$ cat src/rtl/traffic_phase_ctrl.sv
// N-approach traffic signal sequencer: day cycle ALLRED -> GREEN -> LEFT ->
// YELLOW per approach, latched pedestrian requests, one-hot manual preemption
// and a night blink mode. The phase output is the FSM state register.
module traffic_phase_ctrl #(
    parameter int N_DIR    = 4,
    parameter int TICK_DIV = 50000000,
    parameter int GREEN_T  = 10,
    parameter int LEFT_T   = 5,
    parameter int YELLOW_T = 3,
    parameter int ALLRED_T = 2,
    localparam int DW      = (N_DIR > 2) ? $clog2(N_DIR) : 1
) (
    input  logic             clk,
    input  logic             rst,
    input  logic             daynight,
    input  logic [N_DIR-1:0] bt_manual,
    input  logic [N_DIR-1:0] ped_req,
    output logic [N_DIR-1:0] led_red,
    output logic [N_DIR-1:0] led_yellow,
    output logic [N_DIR-1:0] led_green,
    output logic [N_DIR-1:0] led_left,
    output logic [N_DIR-1:0] led_walk_red,
    output logic [N_DIR-1:0] led_walk_green,
    output logic [2:0]       phase,
    output logic [DW-1:0]    active_dir,
    output logic [7:0]       remain,
    output logic             tick
);
    localparam int CW = $clog2(TICK_DIV);

    typedef enum logic [2:0] {
        PH_ALLRED = 3'd0,
        PH_GREEN  = 3'd1,
        PH_LEFT   = 3'd2,
        PH_YELLOW = 3'd3,
        PH_NIGHT  = 3'd4
    } phase_t;

    phase_t           state, nxt_state;
    logic [CW-1:0]    cnt, cnt_nxt;
    logic             man_valid, nxt_mv;
    logic [DW-1:0]    man_tgt, nxt_mt, man_low, eff_tgt, dir_inc, nxt_dir;
    logic             eff_valid, expire, green_exit;
    logic [N_DIR-1:0] ped_lat, nxt_lat, grant, nxt_grant, dir_mask, nxt_mask;
    logic [N_DIR-1:0] l_red, l_yel, l_grn, l_left, l_walk;
    logic             blink, nxt_blink;
    logic [7:0]       nxt_remain;

    assign phase     = state;
    assign cnt_nxt   = (cnt == CW'(TICK_DIV - 1)) ? '0 : cnt + CW'(1);
    assign expire    = tick && (remain == 8'd1);
    assign dir_mask  = N_DIR'(1) << active_dir;
    assign dir_inc   = (active_dir == DW'(N_DIR - 1)) ? '0 : active_dir + DW'(1);
    // A request on the current cycle overrides any older pending target.
    assign eff_valid = (|bt_manual) | man_valid;
    assign eff_tgt   = (|bt_manual) ? man_low : man_tgt;

    // Lowest set bt_manual bit wins the preempt target.
    always_comb begin
        man_low = '0;
        for (int i = N_DIR - 1; i >= 0; i--) begin
            if (bt_manual[i]) man_low = DW'(i);
        end
    end

    // Next-state logic; branch order encodes night > preempt > expiry.
    always_comb begin
        nxt_state  = state;
        nxt_remain = remain;
        nxt_dir    = active_dir;
        nxt_mv     = man_valid;
        nxt_mt     = man_tgt;
        nxt_lat    = ped_lat | ped_req;
        nxt_grant  = grant;
        nxt_blink  = blink;
        green_exit = 1'b0;
        if ((state != PH_NIGHT) && (|bt_manual)) begin
            nxt_mv = 1'b1;
            nxt_mt = man_low;
        end
        case (state)
            PH_ALLRED: begin
                if (expire) begin
                    if (!daynight) begin
                        nxt_state  = PH_NIGHT;
                        nxt_remain = 8'd1;
                        nxt_blink  = 1'b1;
                    end else begin
                        nxt_state  = PH_GREEN;
                        nxt_remain = 8'(GREEN_T);
                        nxt_grant  = (ped_lat | ped_req) & ~dir_mask;
                    end
                end else if (tick) begin
                    nxt_remain = remain - 8'd1;
                end
            end
            PH_GREEN: begin
                if (!daynight || (eff_valid && (eff_tgt != active_dir))) begin
                    nxt_state  = PH_YELLOW;
                    nxt_remain = 8'(YELLOW_T);
                    green_exit = 1'b1;
                end else if (eff_valid) begin
                    // Preempt for the approach already green: extend and drop it.
                    nxt_remain = 8'(GREEN_T);
                    nxt_mv     = 1'b0;
                end else if (expire) begin
                    nxt_state  = PH_LEFT;
                    nxt_remain = 8'(LEFT_T);
                    green_exit = 1'b1;
                end else if (tick) begin
                    nxt_remain = remain - 8'd1;
                end
            end
            PH_LEFT: begin
                if (!daynight || (eff_valid && (eff_tgt != active_dir)) || expire) begin
                    nxt_state  = PH_YELLOW;
                    nxt_remain = 8'(YELLOW_T);
                end else if (tick) begin
                    nxt_remain = remain - 8'd1;
                end
            end
            PH_YELLOW: begin
                if (expire) begin
                    if (!daynight) begin
                        nxt_state  = PH_NIGHT;
                        nxt_remain = 8'd1;
                        nxt_blink  = 1'b1;
                    end else begin
                        nxt_state  = PH_ALLRED;
                        nxt_remain = 8'(ALLRED_T);
                        nxt_dir    = eff_valid ? eff_tgt : dir_inc;
                        nxt_mv     = 1'b0;
                    end
                end else if (tick) begin
                    nxt_remain = remain - 8'd1;
                end
            end
            PH_NIGHT: begin
                if (daynight) begin
                    nxt_state  = PH_ALLRED;
                    nxt_remain = 8'(ALLRED_T);
                    nxt_dir    = '0;
                    nxt_blink  = 1'b0;
                end else if (tick) begin
                    nxt_remain = 8'd1;
                    nxt_blink  = ~blink;
                end
            end
            default: nxt_state = PH_ALLRED;
        endcase
        if (green_exit) begin
            nxt_lat   = (ped_lat | ped_req) & ~grant;
            nxt_grant = '0;
        end
    end

    // Lamp pattern decoded from the next state so the lamps register with it.
    always_comb begin
        nxt_mask = N_DIR'(1) << nxt_dir;
        l_red    = '1;
        l_yel    = '0;
        l_grn    = '0;
        l_left   = '0;
        l_walk   = '0;
        case (nxt_state)
            PH_GREEN: begin
                l_red  = ~nxt_mask;
                l_grn  = nxt_mask;
                l_walk = nxt_grant;
            end
            PH_LEFT: begin
                l_red  = ~nxt_mask;
                l_left = nxt_mask;
            end
            PH_YELLOW: begin
                l_red = ~nxt_mask;
                l_yel = nxt_mask;
            end
            PH_NIGHT: begin
                l_red = '0;
                l_yel = {N_DIR{nxt_blink}};
            end
            default: ;
        endcase
    end

    // State, prescaler and output registers.
    always_ff @(posedge clk) begin
        if (rst) begin
            cnt            <= '0;
            tick           <= 1'b0;
            state          <= PH_ALLRED;
            active_dir     <= '0;
            remain         <= 8'(ALLRED_T);
            man_valid      <= 1'b0;
            man_tgt        <= '0;
            ped_lat        <= '0;
            grant          <= '0;
            blink          <= 1'b0;
            led_red        <= '1;
            led_yellow     <= '0;
            led_green      <= '0;
            led_left       <= '0;
            led_walk_red   <= '1;
            led_walk_green <= '0;
        end else begin
            cnt            <= cnt_nxt;
            tick           <= (cnt_nxt == CW'(TICK_DIV - 1));
            state          <= nxt_state;
            active_dir     <= nxt_dir;
            remain         <= nxt_remain;
            man_valid      <= nxt_mv;
            man_tgt        <= nxt_mt;
            ped_lat        <= nxt_lat;
            grant          <= nxt_grant;
            blink          <= nxt_blink;
            led_red        <= l_red;
            led_yellow     <= l_yel;
            led_green      <= l_grn;
            led_left       <= l_left;
            led_walk_red   <= ~l_walk;
            led_walk_green <= l_walk;
        end
    end
endmodule

$ cat config.mk
export PLATFORM = ihp-sg13g2
export DESIGN_NAME = traffic_phase_ctrl
export DESIGN_NICKNAME = d
export VERILOG_FILES = /design/src/rtl/traffic_phase_ctrl.sv
export SDC_FILE = /design/constraint.sdc
export NUM_CORES = 1
export LEC_CHECK = 0
export BUFFER_PORTS_ARGS = -buffer_cell sg13g2_buf_4
export CORE_AREA = 18 18 155 158
export DETAILED_ROUTE_END_ITERATION = 6
export DIE_AREA = 0 0 173 176
export PLACE_DENSITY = 0.6
export SETUP_SLACK_MARGIN = 0.15
export SLEW_MARGIN = 10
export SYNTH_ARGS = -nofsm -noshare
export SYNTH_HDL_FRONTEND = slang
export SYNTH_SLANG_ARGS = --single-unit
$ cat constraint.sdc
create_clock -name clk -period 1.8 [get_ports clk]
set_input_delay 0.27 -clock clk [delete_from_list [all_inputs] [get_ports clk]]
set_output_delay 0.27 -clock clk [all_outputs]
set_load 0.02 [all_outputs]
$ cat ihp-sg13g2_excerpts/config.mk
# From ihp-sg13g2/config.mk (excerpt)
# The design's config.mk overrides what is set with ?=.
export DONT_USE_CELLS += \
sg13g2_lgcp_1 \
sg13g2_sighold \
sg13g2_slgcp_1 \
sg13g2_dfrbp_2
export IO_PLACER_V ?= Metal2
export IO_PLACER_H ?= Metal3
export CORE_MARGIN ?= 17.5
export PLACE_DENSITY ?= 0.65
export MIN_ROUTING_LAYER    ?= Metal2
export MAX_ROUTING_LAYER    ?= Metal5
$ cat ihp-sg13g2_excerpts/tech.lef
# From ihp-sg13g2/lef/sg13g2_tech.lef (excerpt)
LAYER Metal2
  TYPE ROUTING ;
  DIRECTION VERTICAL ;
  PITCH 0.48 ;
  WIDTH 0.20 ;
END Metal2
LAYER Metal3
  TYPE ROUTING ;
  DIRECTION HORIZONTAL ;
  PITCH 0.42 ;
  WIDTH 0.20 ;
END Metal3
LAYER Metal4
  TYPE ROUTING ;
  DIRECTION VERTICAL ;
  PITCH 0.48 ;
  WIDTH 0.20 ;
END Metal4
LAYER Metal5
  TYPE ROUTING ;
  DIRECTION HORIZONTAL ;
  PITCH 0.42 ;
  WIDTH 0.20 ;
END Metal5
# From ihp-sg13g2/lef/sg13g2_stdcell.lef (excerpt)
SITE CoreSite
  CLASS CORE ;
  SIZE 0.48 BY 3.78 ;
END CoreSite
$ cat ihp-sg13g2_excerpts/setRC.tcl
# From ihp-sg13g2/setRC.tcl (excerpt)
# Resistance in kohm and capacitance in pF, per um of wire. Final timing uses extracted values instead.
set_layer_rc -layer Metal2 -resistance 2.53519E-03 -capacitance 1.69121E-04
set_layer_rc -layer Metal3 -resistance 1.54329E-03 -capacitance 1.82832E-04
set_layer_rc -layer Metal4 -resistance 6.31424E-04 -capacitance 1.66454E-04
set_layer_rc -layer Metal5 -resistance 6.84051E-04 -capacitance 8.57431E-05
set_wire_rc -signal -resistance 2.07259E-03 -capacitance 1.73072E-04
set_wire_rc -clock -resistance 2.48603E-03 -capacitance 1.44812E-04
$ cat ihp-sg13g2_excerpts/cells.lib
/* An excerpt, not the whole library; the values are those that the flow read. Cells: for some kinds
   of gate, the type with the most total area after synthesis of the first run. It also covers part
   of the worst setup path after synthesis of the first run. Delay tables are given for some arcs of
   that path, cut to the rows and columns near its slews and loads. Everything else is left out. */
/* ihp-sg13g2/lib/sg13g2_stdcell_typ_1p20V_25C.lib */
library (sg13g2_stdcell_typ_1p20V_25C) {
  delay_model : table_lookup;
  capacitive_load_unit (1,pf);
  leakage_power_unit : "1pW";
  time_unit : "1ns";
  voltage_unit : "1V";
  nom_temperature : 25;
  nom_voltage : 1.2;
  operating_conditions (sg13g2_stdcell_typ_1p20V_25C) {
    process : 1;
    temperature : 25;
    voltage : 1.2;
  }
  lu_table_template (TIMING_DELAY_7x7ds1) {
    variable_1 : input_net_transition;
    variable_2 : total_output_net_capacitance;
  }
  cell (sg13g2_a21oi_1) {
    area : 9.072;
    pin (Y) {
      direction : "output";
      function : "!((A1*A2)+B1)";
      timing () {
        related_pin : "A2";
        timing_sense : negative_unate;
        timing_type : combinational;
        cell_fall (TIMING_DELAY_7x7ds1) {
          index_1 ("0.0186, 0.0966");
          index_2 ("0.001, 0.0234");
          values ( \
            "0.0437264, 0.138243", \
            "0.0725252, 0.175583" \
          );
        }
      }
    }
    pin (A1) {
      direction : "input";
      capacitance : 0.00301392;
      rise_capacitance : 0.00298592;
      fall_capacitance : 0.00304192;
    }
    pin (A2) {
      direction : "input";
      capacitance : 0.00304949;
      rise_capacitance : 0.00309582;
      fall_capacitance : 0.00300316;
    }
    pin (B1) {
      direction : "input";
      capacitance : 0.00287829;
      rise_capacitance : 0.0029488;
      fall_capacitance : 0.00280779;
    }
  }
  cell (sg13g2_and4_1) {
    area : 14.5152;
    pin (X) {
      direction : "output";
      function : "(A*B*C*D)";
      timing () {
        related_pin : "B";
        timing_sense : positive_unate;
        timing_type : combinational;
        cell_rise (TIMING_DELAY_7x7ds1) {
          index_1 ("0.0186, 0.0966");
          index_2 ("0.001, 0.0234");
          values ( \
            "0.127583, 0.210797", \
            "0.157046, 0.240545" \
          );
        }
      }
    }
    pin (A) {
      direction : "input";
      capacitance : 0.00236977;
      rise_capacitance : 0.0023564;
      fall_capacitance : 0.00238314;
    }
    pin (B) {
      direction : "input";
      capacitance : 0.00249579;
      rise_capacitance : 0.00253026;
      fall_capacitance : 0.00246131;
    }
    pin (C) {
      direction : "input";
      capacitance : 0.00249119;
      rise_capacitance : 0.00253497;
      fall_capacitance : 0.00244741;
    }
    pin (D) {
      direction : "input";
      capacitance : 0.00249915;
      rise_capacitance : 0.00255237;
      fall_capacitance : 0.00244592;
    }
  }
  cell (sg13g2_buf_2) {
    area : 9.072;
    pin (X) {
      direction : "output";
      function : "A";
      timing () {
        related_pin : "A";
        timing_sense : positive_unate;
        timing_type : combinational;
        cell_rise (TIMING_DELAY_7x7ds1) {
          index_1 ("0.0966, 0.174, 0.3294");
          index_2 ("0.001, 0.0468, 0.078");
          values ( \
            "0.0935084, 0.164723, 0.20844", \
            "0.117733, 0.190429, 0.234213", \
            "0.152792, 0.229717, 0.272788" \
          );
        }
      }
    }
    pin (A) {
      direction : "input";
      capacitance : 0.00261926;
      rise_capacitance : 0.002663;
      fall_capacitance : 0.00257552;
    }
  }
  cell (sg13g2_dfrbpq_1) {
    area : 48.9888;
    cell_leakage_power : 510.516;
    pin (Q) {
      direction : "output";
      function : "IQ";
      timing () {
        related_pin : "CLK";
        timing_sense : non_unate;
        timing_type : rising_edge;
        cell_rise (TIMING_DELAY_7x7ds1) {
          index_1 ("0.0186, 0.0966");
          index_2 ("0.001, 0.0234, 0.039");
          values ( \
            "0.156312, 0.221556, 0.264872", \
            "0.193883, 0.259702, 0.303134" \
          );
        }
      }
    }
    pin (CLK) {
      direction : "input";
      capacitance : 0.00276968;
      rise_capacitance : 0.00296935;
      fall_capacitance : 0.00253673;
    }
    pin (D) {
      direction : "input";
      capacitance : 0.00141962;
      rise_capacitance : 0.00140953;
      fall_capacitance : 0.00142972;
    }
    pin (RESET_B) {
      direction : "input";
      capacitance : 0.00508666;
      rise_capacitance : 0.00509659;
      fall_capacitance : 0.00507838;
    }
    ff (IQ,IQN) {
      clear : "RESET_B'";
      clocked_on : "CLK";
      next_state : "D";
    }
  }
  cell (sg13g2_nand2_1) {
    area : 7.2576;
    cell_leakage_power : 81.2456;
    pin (Y) {
      direction : "output";
      function : "!(A*B)";
    }
    pin (A) {
      direction : "input";
      capacitance : 0.00288593;
      rise_capacitance : 0.00292764;
      fall_capacitance : 0.00284422;
    }
    pin (B) {
      direction : "input";
      capacitance : 0.00297812;
      rise_capacitance : 0.00309603;
      fall_capacitance : 0.0028602;
    }
  }
  cell (sg13g2_nor2_1) {
    area : 7.2576;
    cell_leakage_power : 82.9235;
    pin (Y) {
      direction : "output";
      function : "!(A+B)";
    }
    pin (A) {
      direction : "input";
      capacitance : 0.00304068;
      rise_capacitance : 0.00301218;
      fall_capacitance : 0.00306918;
    }
    pin (B) {
      direction : "input";
      capacitance : 0.00291906;
      rise_capacitance : 0.00299277;
      fall_capacitance : 0.00284534;
    }
  }
  cell (sg13g2_nor2b_1) {
    area : 9.072;
    pin (Y) {
      direction : "output";
      function : "!(A+!B_N)";
      timing () {
        related_pin : "B_N";
        timing_sense : positive_unate;
        timing_type : combinational;
        cell_rise (TIMING_DELAY_7x7ds1) {
          index_1 ("0.0186, 0.0966, 0.174");
          index_2 ("0.001, 0.0234");
          values ( \
            "0.0718906, 0.203199", \
            "0.105429, 0.236985", \
            "0.126989, 0.258726" \
          );
        }
      }
    }
    pin (A) {
      direction : "input";
      capacitance : 0.00292348;
      rise_capacitance : 0.00299738;
      fall_capacitance : 0.00284958;
    }
    pin (B_N) {
      direction : "input";
      capacitance : 0.00226593;
      rise_capacitance : 0.00229613;
      fall_capacitance : 0.00223574;
    }
  }
  cell (sg13g2_o21ai_1) {
    area : 9.072;
    cell_leakage_power : 126.64;
    pin (Y) {
      direction : "output";
      function : "!((A1+A2)*B1)";
    }
    pin (A1) {
      direction : "input";
      capacitance : 0.00337155;
      rise_capacitance : 0.00346418;
      fall_capacitance : 0.00327892;
    }
    pin (A2) {
      direction : "input";
      capacitance : 0.0033406;
      rise_capacitance : 0.00352754;
      fall_capacitance : 0.00315366;
    }
    pin (B1) {
      direction : "input";
      capacitance : 0.00320963;
      rise_capacitance : 0.00329962;
      fall_capacitance : 0.00311964;
    }
  }
  cell (sg13g2_or2_1) {
    area : 9.072;
    pin (X) {
      direction : "output";
      function : "(A+B)";
      timing () {
        related_pin : "B";
        timing_sense : positive_unate;
        timing_type : combinational;
        cell_fall (TIMING_DELAY_7x7ds1) {
          index_1 ("0.0186, 0.0966, 0.174");
          index_2 ("0.001, 0.0234");
          values ( \
            "0.0860163, 0.150795", \
            "0.117977, 0.183621", \
            "0.140645, 0.207804" \
          );
        }
      }
    }
    pin (A) {
      direction : "input";
      capacitance : 0.00246875;
      rise_capacitance : 0.0024593;
      fall_capacitance : 0.00247819;
    }
    pin (B) {
      direction : "input";
      capacitance : 0.00229712;
      rise_capacitance : 0.00234896;
      fall_capacitance : 0.00224527;
    }
  }
  cell (sg13g2_xor2_1) {
    area : 14.5152;
    cell_leakage_power : 184.817;
    pin (X) {
      direction : "output";
      function : "(A^B)";
    }
    pin (A) {
      direction : "input";
      capacitance : 0.00574527;
      rise_capacitance : 0.00581365;
      fall_capacitance : 0.00567688;
    }
    pin (B) {
      direction : "input";
      capacitance : 0.00513561;
      rise_capacitance : 0.00521677;
      fall_capacitance : 0.00505445;
    }
  }
}
**Use of the excerpt's cells after synthesis of the first run**

Cells by type:

| cell | number | total area (µm²) |
|---|---|---|
| dfrbpq_1 | 76 | 3723.1 |
| nor2_1 | 71 | 515.3 |
| xor2_1 | 20 | 290.3 |
| o21ai_1 | 30 | 272.2 |
| nand2_1 | 36 | 261.3 |
| a21oi_1 | 24 | 217.7 |
| or2_1 | 13 | 117.9 |
| nor2b_1 | 10 | 90.7 |
| and4_1 | 5 | 72.6 |
| buf_2 | 4 | 36.3 |
| other types (27) | 167 | 1763.4 |
| all cells | 456 | 7360.8 |

**Cell delays on the worst setup path before layout of the first run**

Ideal clock, no wire load.

- Path kind: reg2reg
- Clock arrival at the launching flip-flop: 0.0000 ns

Arcs:

| cell | pins | transitions | slew at the input (ns) | fanout | load (pF) | arc delay (ns) |
|---|---|---|---|---|---|---|
| dfrbpq_1 | CLK->Q | rise->rise | 0.0000 | 2 | 0.0227 | 0.2103 |
| buf_2 | A->X | rise->rise | 0.1003 | 7 | 0.0220 | 0.1274 |
| nor2b_1 | B_N->Y | rise->rise | 0.0582 | 2 | 0.0056 | 0.1161 |
| and4_1 | B->X | rise->rise | 0.0795 | 1 | 0.0039 | 0.1612 |
| buf_4 | A->X | rise->rise | 0.0431 | 7 | 0.0216 | 0.1009 |
| a21oi_1 | A2->Y | rise->fall | 0.0396 | 2 | 0.0088 | 0.0851 |
| nor4_2 | B->Y | fall->rise | 0.0716 | 2 | 0.0058 | 0.1528 |
| nand2_1 | A->Y | rise->fall | 0.1139 | 3 | 0.0083 | 0.0940 |
| a21o_1 | B1->X | fall->fall | 0.0737 | 3 | 0.0129 | 0.1476 |
| buf_8 | A->X | fall->fall | 0.0566 | 10 | 0.0278 | 0.0906 |
| or2_1 | B->X | fall->fall | 0.0272 | 1 | 0.0014 | 0.0908 |

- Data arrival time: 1.3767 ns
- Required time: 1.6806 ns
- Path slack: 0.3038 ns

==> results.md, run 1 <==
Routing
* **detailed-route DRC error count** 0
* **wire length after detailed routing** 12.7 mm
* **antenna violation net count after detailed routing** 0
* **total vias in the final route** 3341
* **vias per cell** 5.47
* **initial drt markers** 120
* **final routed wire length divided by cell count** 20.8 um
* **First-pass DRT Iterations** 4

Timing
* **final setup fails** 0
* **max-slew headroom at the worst pin** 89.7%
* **minimum clock period** 1550 ps
* **Post-Route Skew** 4.18 ps
* **Fmax** 0.646 GHz
* **RSZ-0062 raised after global routing** true
* **final max-slew violation count** 0
* **Least-Margin Pin Slew** 258 ps
* **final critical-path share of the clock period** 86.0%
* **final count of hold timing violations** 0
* **Total Neg Setup Slack** 0 ps
* **pins over their fanout limit** 1

Floorplan
* **count of standard-cell rows** 36
* **Chip Height** 176 um
* **floorplan die width** 173 um
* **IO Pins** 49
* **initial core utilization** 39.7%
* **placeable core area** 18600 um^2
* **die area** 30400 um^2
* **number of tapcells** 0

Clock network
* **number of CTS-inserted buffers** 17
* **clock transition at the registers of the reported paths** 30 ps
* **clock tree from TritonCTS** done
* **Worst-Skew Late Latency** 340 ps
* **maximum buffer depth of the clock tree** 2
* **Clock Tree Root** sg13g2_buf_4
* **Hold Buf Count CTS** 0
* **# clock sinks** 76
* **H-tree depth** 4

Layout
* **fraction of layout cells with a size suffix above 1** 14.1%
* **commonest non-fill, non-tap cells in the layout** sg13g2_dfrbpq_1, sg13g2_tiehi, sg13g2_nor2_1
* **Final Core Density** 48.7%
* **count of inserted antenna diode cells** 0
* **number of nets in the layout** 620
* **Syn-to-layout area delta** 22.6%

Worst setup path
* **CP Launch Type** register
* **maximum fanout along the worst path** 7
* **Worst Setup End Kind** register
* **required time of the worst setup path** 2020 ps
* **Data arrival, critical path** 1770 ps
* **path type of the worst setup path** register to register

Synth
* **number of storage elements in the synthesis netlist** 76
* **warning count from the yosys run** 1
* **synthesized netlist cell count** 456
* **post-synthesis compound-gate area fraction** 8.95%
* **number of unique standard cell types used by synthesis** 37
* **portion of netlist area occupied by mux cells** 0.518%
* **sequential share of the synthesized area** 50.6%
* **post-synthesis average cell area** 16.1 um^2
* **post-synthesis cell area** 7360 um^2
* **xor/xnor cell area share of the yosys netlist** 6.51%
* **area fraction in and, or, nand and nor cells after synthesis** 26.9%
* **combinational family with the most area after synthesis** simple AND/OR/NAND/NOR gates

Place
* **final weighted congestion in routability-driven placement** 0.522
* **# port buffers** 48
* **total half-perimeter wirelength after legalization and detailed placement** 9.89 mm

Global route
* **first-pass GRT wire length** 20.9 mm
* **largest net degree at the start of global routing** 17
* **Tot GR Track Use** 5.99%
* **number of global-route vias before repair** 3440
* **number of antenna violations at the first check in global routing** 0
* **total global routing overflow** 0

Power and ir drop
* **Cell Pwr Density** 388 nW/um^2
* **total power draw** 3.50 mW
* **worst IR drop on VDD** 2.36 mV
* **leakage power** 633 nW

Worst hold path
* **classification of the worst-slack hold path** input pin to register

Flow run
* **count of max-cap constraint violations** 0

Run status
* **outcome** finished, violations left
* **failing checks** max-fanout violations

repair_timing:
action / in CTS / in global routing
gates resized for setup: 1 / 3
pin swaps: 1 / 5
setup endpoints to repair: 10 / 23
setup buffers: 1 / 9
registers in the layout, summed over array words and instances (netlist names):
| register | flops |
|---|---|
| tick | 1 |
| led_yellow | 4 |
| blink | 1 |
| led_walk_green | 4 |
| cnt | 26 |
| led_walk_red | 4 |
| active_dir | 2 |
| led_green | 4 |
| phase | 3 |
| man_valid | 1 |
| led_left | 4 |
| led_red | 4 |
| man_tgt | 2 |
| remain | 8 |
| grant | 4 |
| ped_lat | 4 |
power by group:
part | internal, mW | switching, mW
Sequential | 2.27 | 0.00584
Combinational | 0.0365 | 0.0644
Clock | 0.676 | 0.445
Total | 2.98 | 0.515
cell usage after synthesis:
| cell type | number | area share, % |
|---|---|---|
| sg13g2_dfrbpq_1 | 76 | 51 |
| sg13g2_nor2_1 | 71 | 7.0 |
| sg13g2_nand2_1 | 36 | 3.5 |
| sg13g2_o21ai_1 | 30 | 3.7 |
| sg13g2_a21oi_1 | 24 | 3.0 |
| sg13g2_inv_1 | 24 | 1.8 |
| sg13g2_nand3_1 | 21 | 2.6 |
| sg13g2_xor2_1 | 20 | 3.9 |
| sg13g2_nor3_1 | 17 | 2.1 |
| sg13g2_buf_1 | 16 | 1.6 |
| sg13g2_and2_1 | 13 | 1.6 |
| sg13g2_or2_1 | 13 | 1.6 |
| sg13g2_xnor2_1 | 13 | 2.6 |
| sg13g2_nor2b_1 | 10 | 1.2 |
| sg13g2_nand4_1 | 8 | 1.2 |
| sg13g2_a221oi_1 | 7 | 1.4 |
| sg13g2_buf_8 | 6 | 1.9 |
| sg13g2_nand2b_1 | 6 | 0.74 |
| sg13g2_a22oi_1 | 5 | 0.74 |
| sg13g2_and4_1 | 5 | 0.99 |
| sg13g2_and3_1 | 4 | 0.69 |
| sg13g2_buf_2 | 4 | 0.49 |
| sg13g2_nor3_2 | 4 | 0.89 |
| sg13g2_nor4_1 | 4 | 0.59 |
| sg13g2_buf_4 | 3 | 0.59 |
| sg13g2_nor2b_2 | 2 | 0.35 |
| sg13g2_nor4_2 | 2 | 0.59 |
| sg13g2_or3_1 | 2 | 0.35 |
| sg13g2_or4_1 | 2 | 0.39 |
| sg13g2_a21o_1 | 1 | 0.17 |
| sg13g2_inv_2 | 1 | 0.099 |
| sg13g2_mux2_1 | 1 | 0.25 |
| sg13g2_mux2_2 | 1 | 0.27 |
| sg13g2_nand2_2 | 1 | 0.15 |
| sg13g2_nand3b_1 | 1 | 0.17 |
| sg13g2_or2_2 | 1 | 0.15 |
| sg13g2_tiehi | 1 | 0.099 |
through the flow:
step	hold slack, ps	setup slack, ps	area [um^2]	instances
finish	88.0	252	9020	611
floorplan	269	304	7910	531
global placement	286	147	8490	580
detailed placement	295	98.3	8490	580
CTS	75.3	158	8920	602
global route	58.5	140	9020	611
cell families (layout without fill, tap and decap cells):
| group | after synthesis | count (layout) |
|---|---|---|
| simple gates | 223 | 223 |
| flops | 76 | 76 |
| compound gates | 67 | 67 |
| buf+inv | 54 | 134 |
| xor+xnor | 33 | 33 |
| mux | 2 | 2 |
| other cells | 1 | 76 |
worst max-delay path: stages, from the launching register on:
cell and delay [ps]:
sg13g2_dfrbpq_1 200, sg13g2_nor3_2 50, sg13g2_nor3_2 120, sg13g2_xnor2_1 220, sg13g2_nand3_1 190, sg13g2_o21ai_1 120, sg13g2_buf_1 170, sg13g2_buf_1 170
sg13g2_and2_1 130, sg13g2_o21ai_1 60
path summary, 6_finish.rpt:
kind	endpoint	start	slack, ps	cells after the start
setup / recovery	led_red[2]	man_tgt[0]	250	9
hold / removal	cnt[18]	rst	90	2
setup reg to reg	led_red[2]	man_tgt[0]	250	9
hold reg to reg	cnt[0]	cnt[0]	300	1
layer usage:
| metal | up-vias | track usage (%) | wire length [um] |
|---|---|---|---|
| Metal1 | 1814 | - | - |
| Metal2 | 1472 | 14.6 | 6610 |
| Metal3 | 55 | 9.87 | 5890 |
| Metal4 | 0 | 0.0899 | 220 |
| Metal5 | - | 0 | 0 |
area by class of cell:
type | count | area [um^2]
Clock buffer | 17 | 392
Clock inverter | 4 | 21.8
Fill cell | 1126 | 9530
Inverter | 25 | 138
Multi-Input combinational cell | 325 | 3170
Sequential cell | 76 | 3720
Tie cell | 76 | 552
Timing Repair Buffer | 88 | 1030
No activity file was read; power rests on OpenSTA's default activity.
==> run 2: changes to the inputs <==
--- a/config.mk
+++ b/config.mk
@@ -9,7 +9,7 @@
 export CORE_AREA = 18 18 155 158
 export DETAILED_ROUTE_END_ITERATION = 6
 export DIE_AREA = 0 0 173 176
-export PLACE_DENSITY = 0.6
+export PLACE_DENSITY = 0.67
 export SETUP_SLACK_MARGIN = 0.15
 export SLEW_MARGIN = 10
 export SYNTH_ARGS = -nofsm -noshare
==> run 2 against run 1 <==
Effect of this change:
- the flow still finishes with violations (max-fanout violations)
- critical path depth unchanged
- first-iteration DRC count increased by 36%
- clock skew about the same
- sequential power about the same
- worst setup slack got worse by 3.0 ps
- utilization decreased by 0.22 points
- combinational power about the same
- flip-flop and latch count unchanged
- sequential share of layout area increased by 0.19 points
==> results.md, run 2 (same netlist as run 1, synthesis figures left out) <==
Timing
* **max-slew headroom at the worst pin** 88.9%, -0.81 points
* **pins over their fanout limit** 1, unchanged
* **worst hold slack** 157 ps, +68.6 ps
* **final critical-path share of the clock period** 86.2%, +0.17 points
* **RSZ-0062 raised after global routing** true
* **Post-Route Skew** 4.32 ps, +0.138 ps
* **post-route setup slack** 249 ps, -3.02 ps
* **final setup fails** 0, unchanged
* **final max-slew violation count** 0, unchanged
* **Least-Margin Pin Slew** 278 ps, +20.4 ps
* **minimum clock period** 1550 ps, +3.02 ps
* **Fmax** 0.645 GHz, -0.20%
* **final count of hold timing violations** 0, unchanged
* **Total Neg Setup Slack** 0 ps, unchanged

Routing
* **antenna violation net count after detailed routing** 0, unchanged
* **final routed wire length divided by cell count** 21.3 um, +2.3%
* **First-pass DRT Iterations** 4, unchanged
* **vias per cell** 5.56, +1.7%
* **initial drt markers** 163, +36%
* **detailed-route DRC error count** 0, unchanged
* **total vias in the final route** 3382, +1.2%
* **wire length after detailed routing** 12.9 mm, +1.8%

Layout
* **leading registers by flop count** cnt x26, remain x8
* **Syn-to-layout area delta** 22.0%
* **Final Core Density** 48.4%, -0.22 points
* **number of fill cells in the layout** 1115, -0.98%
* **combined area of the multi-input logic cells** 3170 um^2, -0.17%
* **register name with the most flops** cnt
* **Seq. cell area** 3720 um^2, unchanged
* **fraction of layout cells with a size suffix above 1** 13.8%, -0.26 points
* **count of inserted antenna diode cells** 0, unchanged
* **number of nets in the layout** 617, -0.48%
* **Design Area, Final** 8980 um^2, -0.46%
* **post-layout instance count excluding filler cells** 608, -0.49%
* **commonest non-fill, non-tap cells in the layout** sg13g2_dfrbpq_1, sg13g2_tiehi, sg13g2_nor2_1
* **flip-flop count of the largest register, all copies and words added** 26, unchanged

Global route
* **total global routing overflow** 0, unchanged
* **Tot GR Track Use** 6.02%, +0.029 points
* **number of global-route vias before repair** 3420, -0.58%
* **number of antenna violations at the first check in global routing** 0, unchanged
* **first-pass GRT wire length** 21.1 mm, +1.1%
* **largest net degree at the start of global routing** 17, unchanged

Worst setup path
* **CP Launch Type** register
* **critical path's slowest cell** sg13g2_and4_2
* **reg2reg start** remain[3]
* **path type of the worst setup path** register to register
* **Crit Reg-Reg Endpoint** led_walk_red[3]
* **R2R setup slack** 250 ps, about the same
* **required time of the worst setup path** 2010 ps, about the same
* **Data arrival, critical path** 1770 ps, about the same
* **cells along the critical path** nor3_1 > and4_2 > buf_1 > nor3_1 > nor4_2 > nand2_2 > a21o_2 > buf_2 > or2_1
* **number of cells on the worst reg-to-reg path** 9, unchanged
* **cell repeated most along the worst path** sg13g2_nor3_1
* **Crit path largest cell delay** 250 ps, +30 ps
* **Worst Setup End Kind** register
* **maximum fanout along the worst path** 8, +1

Power and ir drop
* **total power draw** 3.49 mW, -0.19%
* **leakage power** 633 nW, +0.10%
* **worst IR drop on VDD** 5.56 mV, +140%
* **Cell Pwr Density** 389 nW/um^2, +0.27%

Floorplan
* **placeable core area** 18600 um^2, unchanged
* **initial core utilization** 39.7%, unchanged
* **IO Pins** 49, unchanged
* **die area** 30400 um^2, unchanged
* **floorplan die width** 173 um, unchanged
* **count of standard-cell rows** 36, unchanged
* **Chip Height** 176 um, unchanged
* **number of tapcells** 0, unchanged

Place
* **cell area after placement** 8500 um^2, +0.17%
* **# port buffers** 48, unchanged
* **final weighted congestion in routability-driven placement** 0.490, -6.1%
* **placed cell count** 583, +0.52%
* **worst setup slack after placement** 159 ps, +61.0 ps
* **total half-perimeter wirelength after legalization and detailed placement** 10.3 mm, +4.3%

Clock network
* **# clock sinks** 76, unchanged
* **H-tree depth** 4, unchanged
* **number of CTS-inserted buffers** 17, unchanged
* **Clock Tree Root** sg13g2_buf_4
* **clock transition at the registers of the reported paths** 30 ps, about the same
* **maximum buffer depth of the clock tree** 2, unchanged
* **Hold Buf Count CTS** 0, unchanged
* **clock tree from TritonCTS** done
* **Worst-Skew Late Latency** 330 ps, about the same

Flow run
* **count of max-cap constraint violations** 0, unchanged

Worst hold path
* **instance count along the most critical hold path** 3, +1
* **classification of the worst-slack hold path** input pin to register
* **Worst Hold Endpoint** ped_lat[3]
* **Worst Min Path Start** ped_req[3]

Run status
* **failing checks** max-fanout violations
* **outcome** finished, violations left

## run 2: changes by cell type in the layout (fill, tap and decap cells not counted)
cell / change
sg13g2_nor3_1: +1
sg13g2_a21oi_1: +1
sg13g2_nor2b_2: +1
sg13g2_buf_1: -1
sg13g2_a21oi_2: -1
sg13g2_nand2_1: -1
sg13g2_nor3_2: -1
sg13g2_buf_4: -2
sg13g2_nand2_2: +1
sg13g2_nor2b_1: -1
## run 2: how the worst max path moves through the flow
| stage | startpoint | end | slack (ps) | cells past startpoint |
|---|---|---|---|---|
| final | remain[3] | led_walk_red[3] | 250 | 9 |
| after global placement | remain[4] | led_green[0] | 190 | 9 |
| after detailed placement | bt_manual[1] | led_walk_red[3] | 160 | 10 |
| after floorplan | tick | led_walk_red[1] | 300 | 10 |
| after global routing | remain[4] | led_walk_red[3] | 130 | 9 |
| after CTS | remain[4] | led_walk_red[3] | 170 | 10 |
## run 2: final cells by class
cell class,count,share of cell area [%]
repair buffers,85,11.0
flip-flops and latches,76,41.4
inverters,25,1.54
multi-input cells,325,35.2
clock buffers,17,4.36
tie cells,76,6.14
clock inverters,4,0.242
## run 2: repair_timing
action / in CTS / in global routing
setup buffers: 0 / 4
setup endpoints to repair: 0 / 21
resized for setup: 0 / 7
## run 2: critical path, delay by kind of cell (launching register included)
family	cells	cell delay, ps
buffers and inverters	2	240
DFF	1	190
and+or+nand+nor	6	800
AOI/OAI and AO/OA	1	200
## run 2: per-layer routing
metal   wire (um)  vias to the layer above  GRT usage, %
Metal3       5630                       73          9.44
Metal4        324                        2             0
Metal2       6940                     1497          15.4
Metal1          -                     1810             -
Metal5         41                        -             0
## run 2: power by group
group | total [mW] | internal [mW] | switching, mW
clock | 1.12 | 0.676 | 0.439
combinational | 0.100 | 0.0352 | 0.0647
sequential | 2.28 | 2.27 | 0.00612
total | 3.49 | 2.98 | 0.510
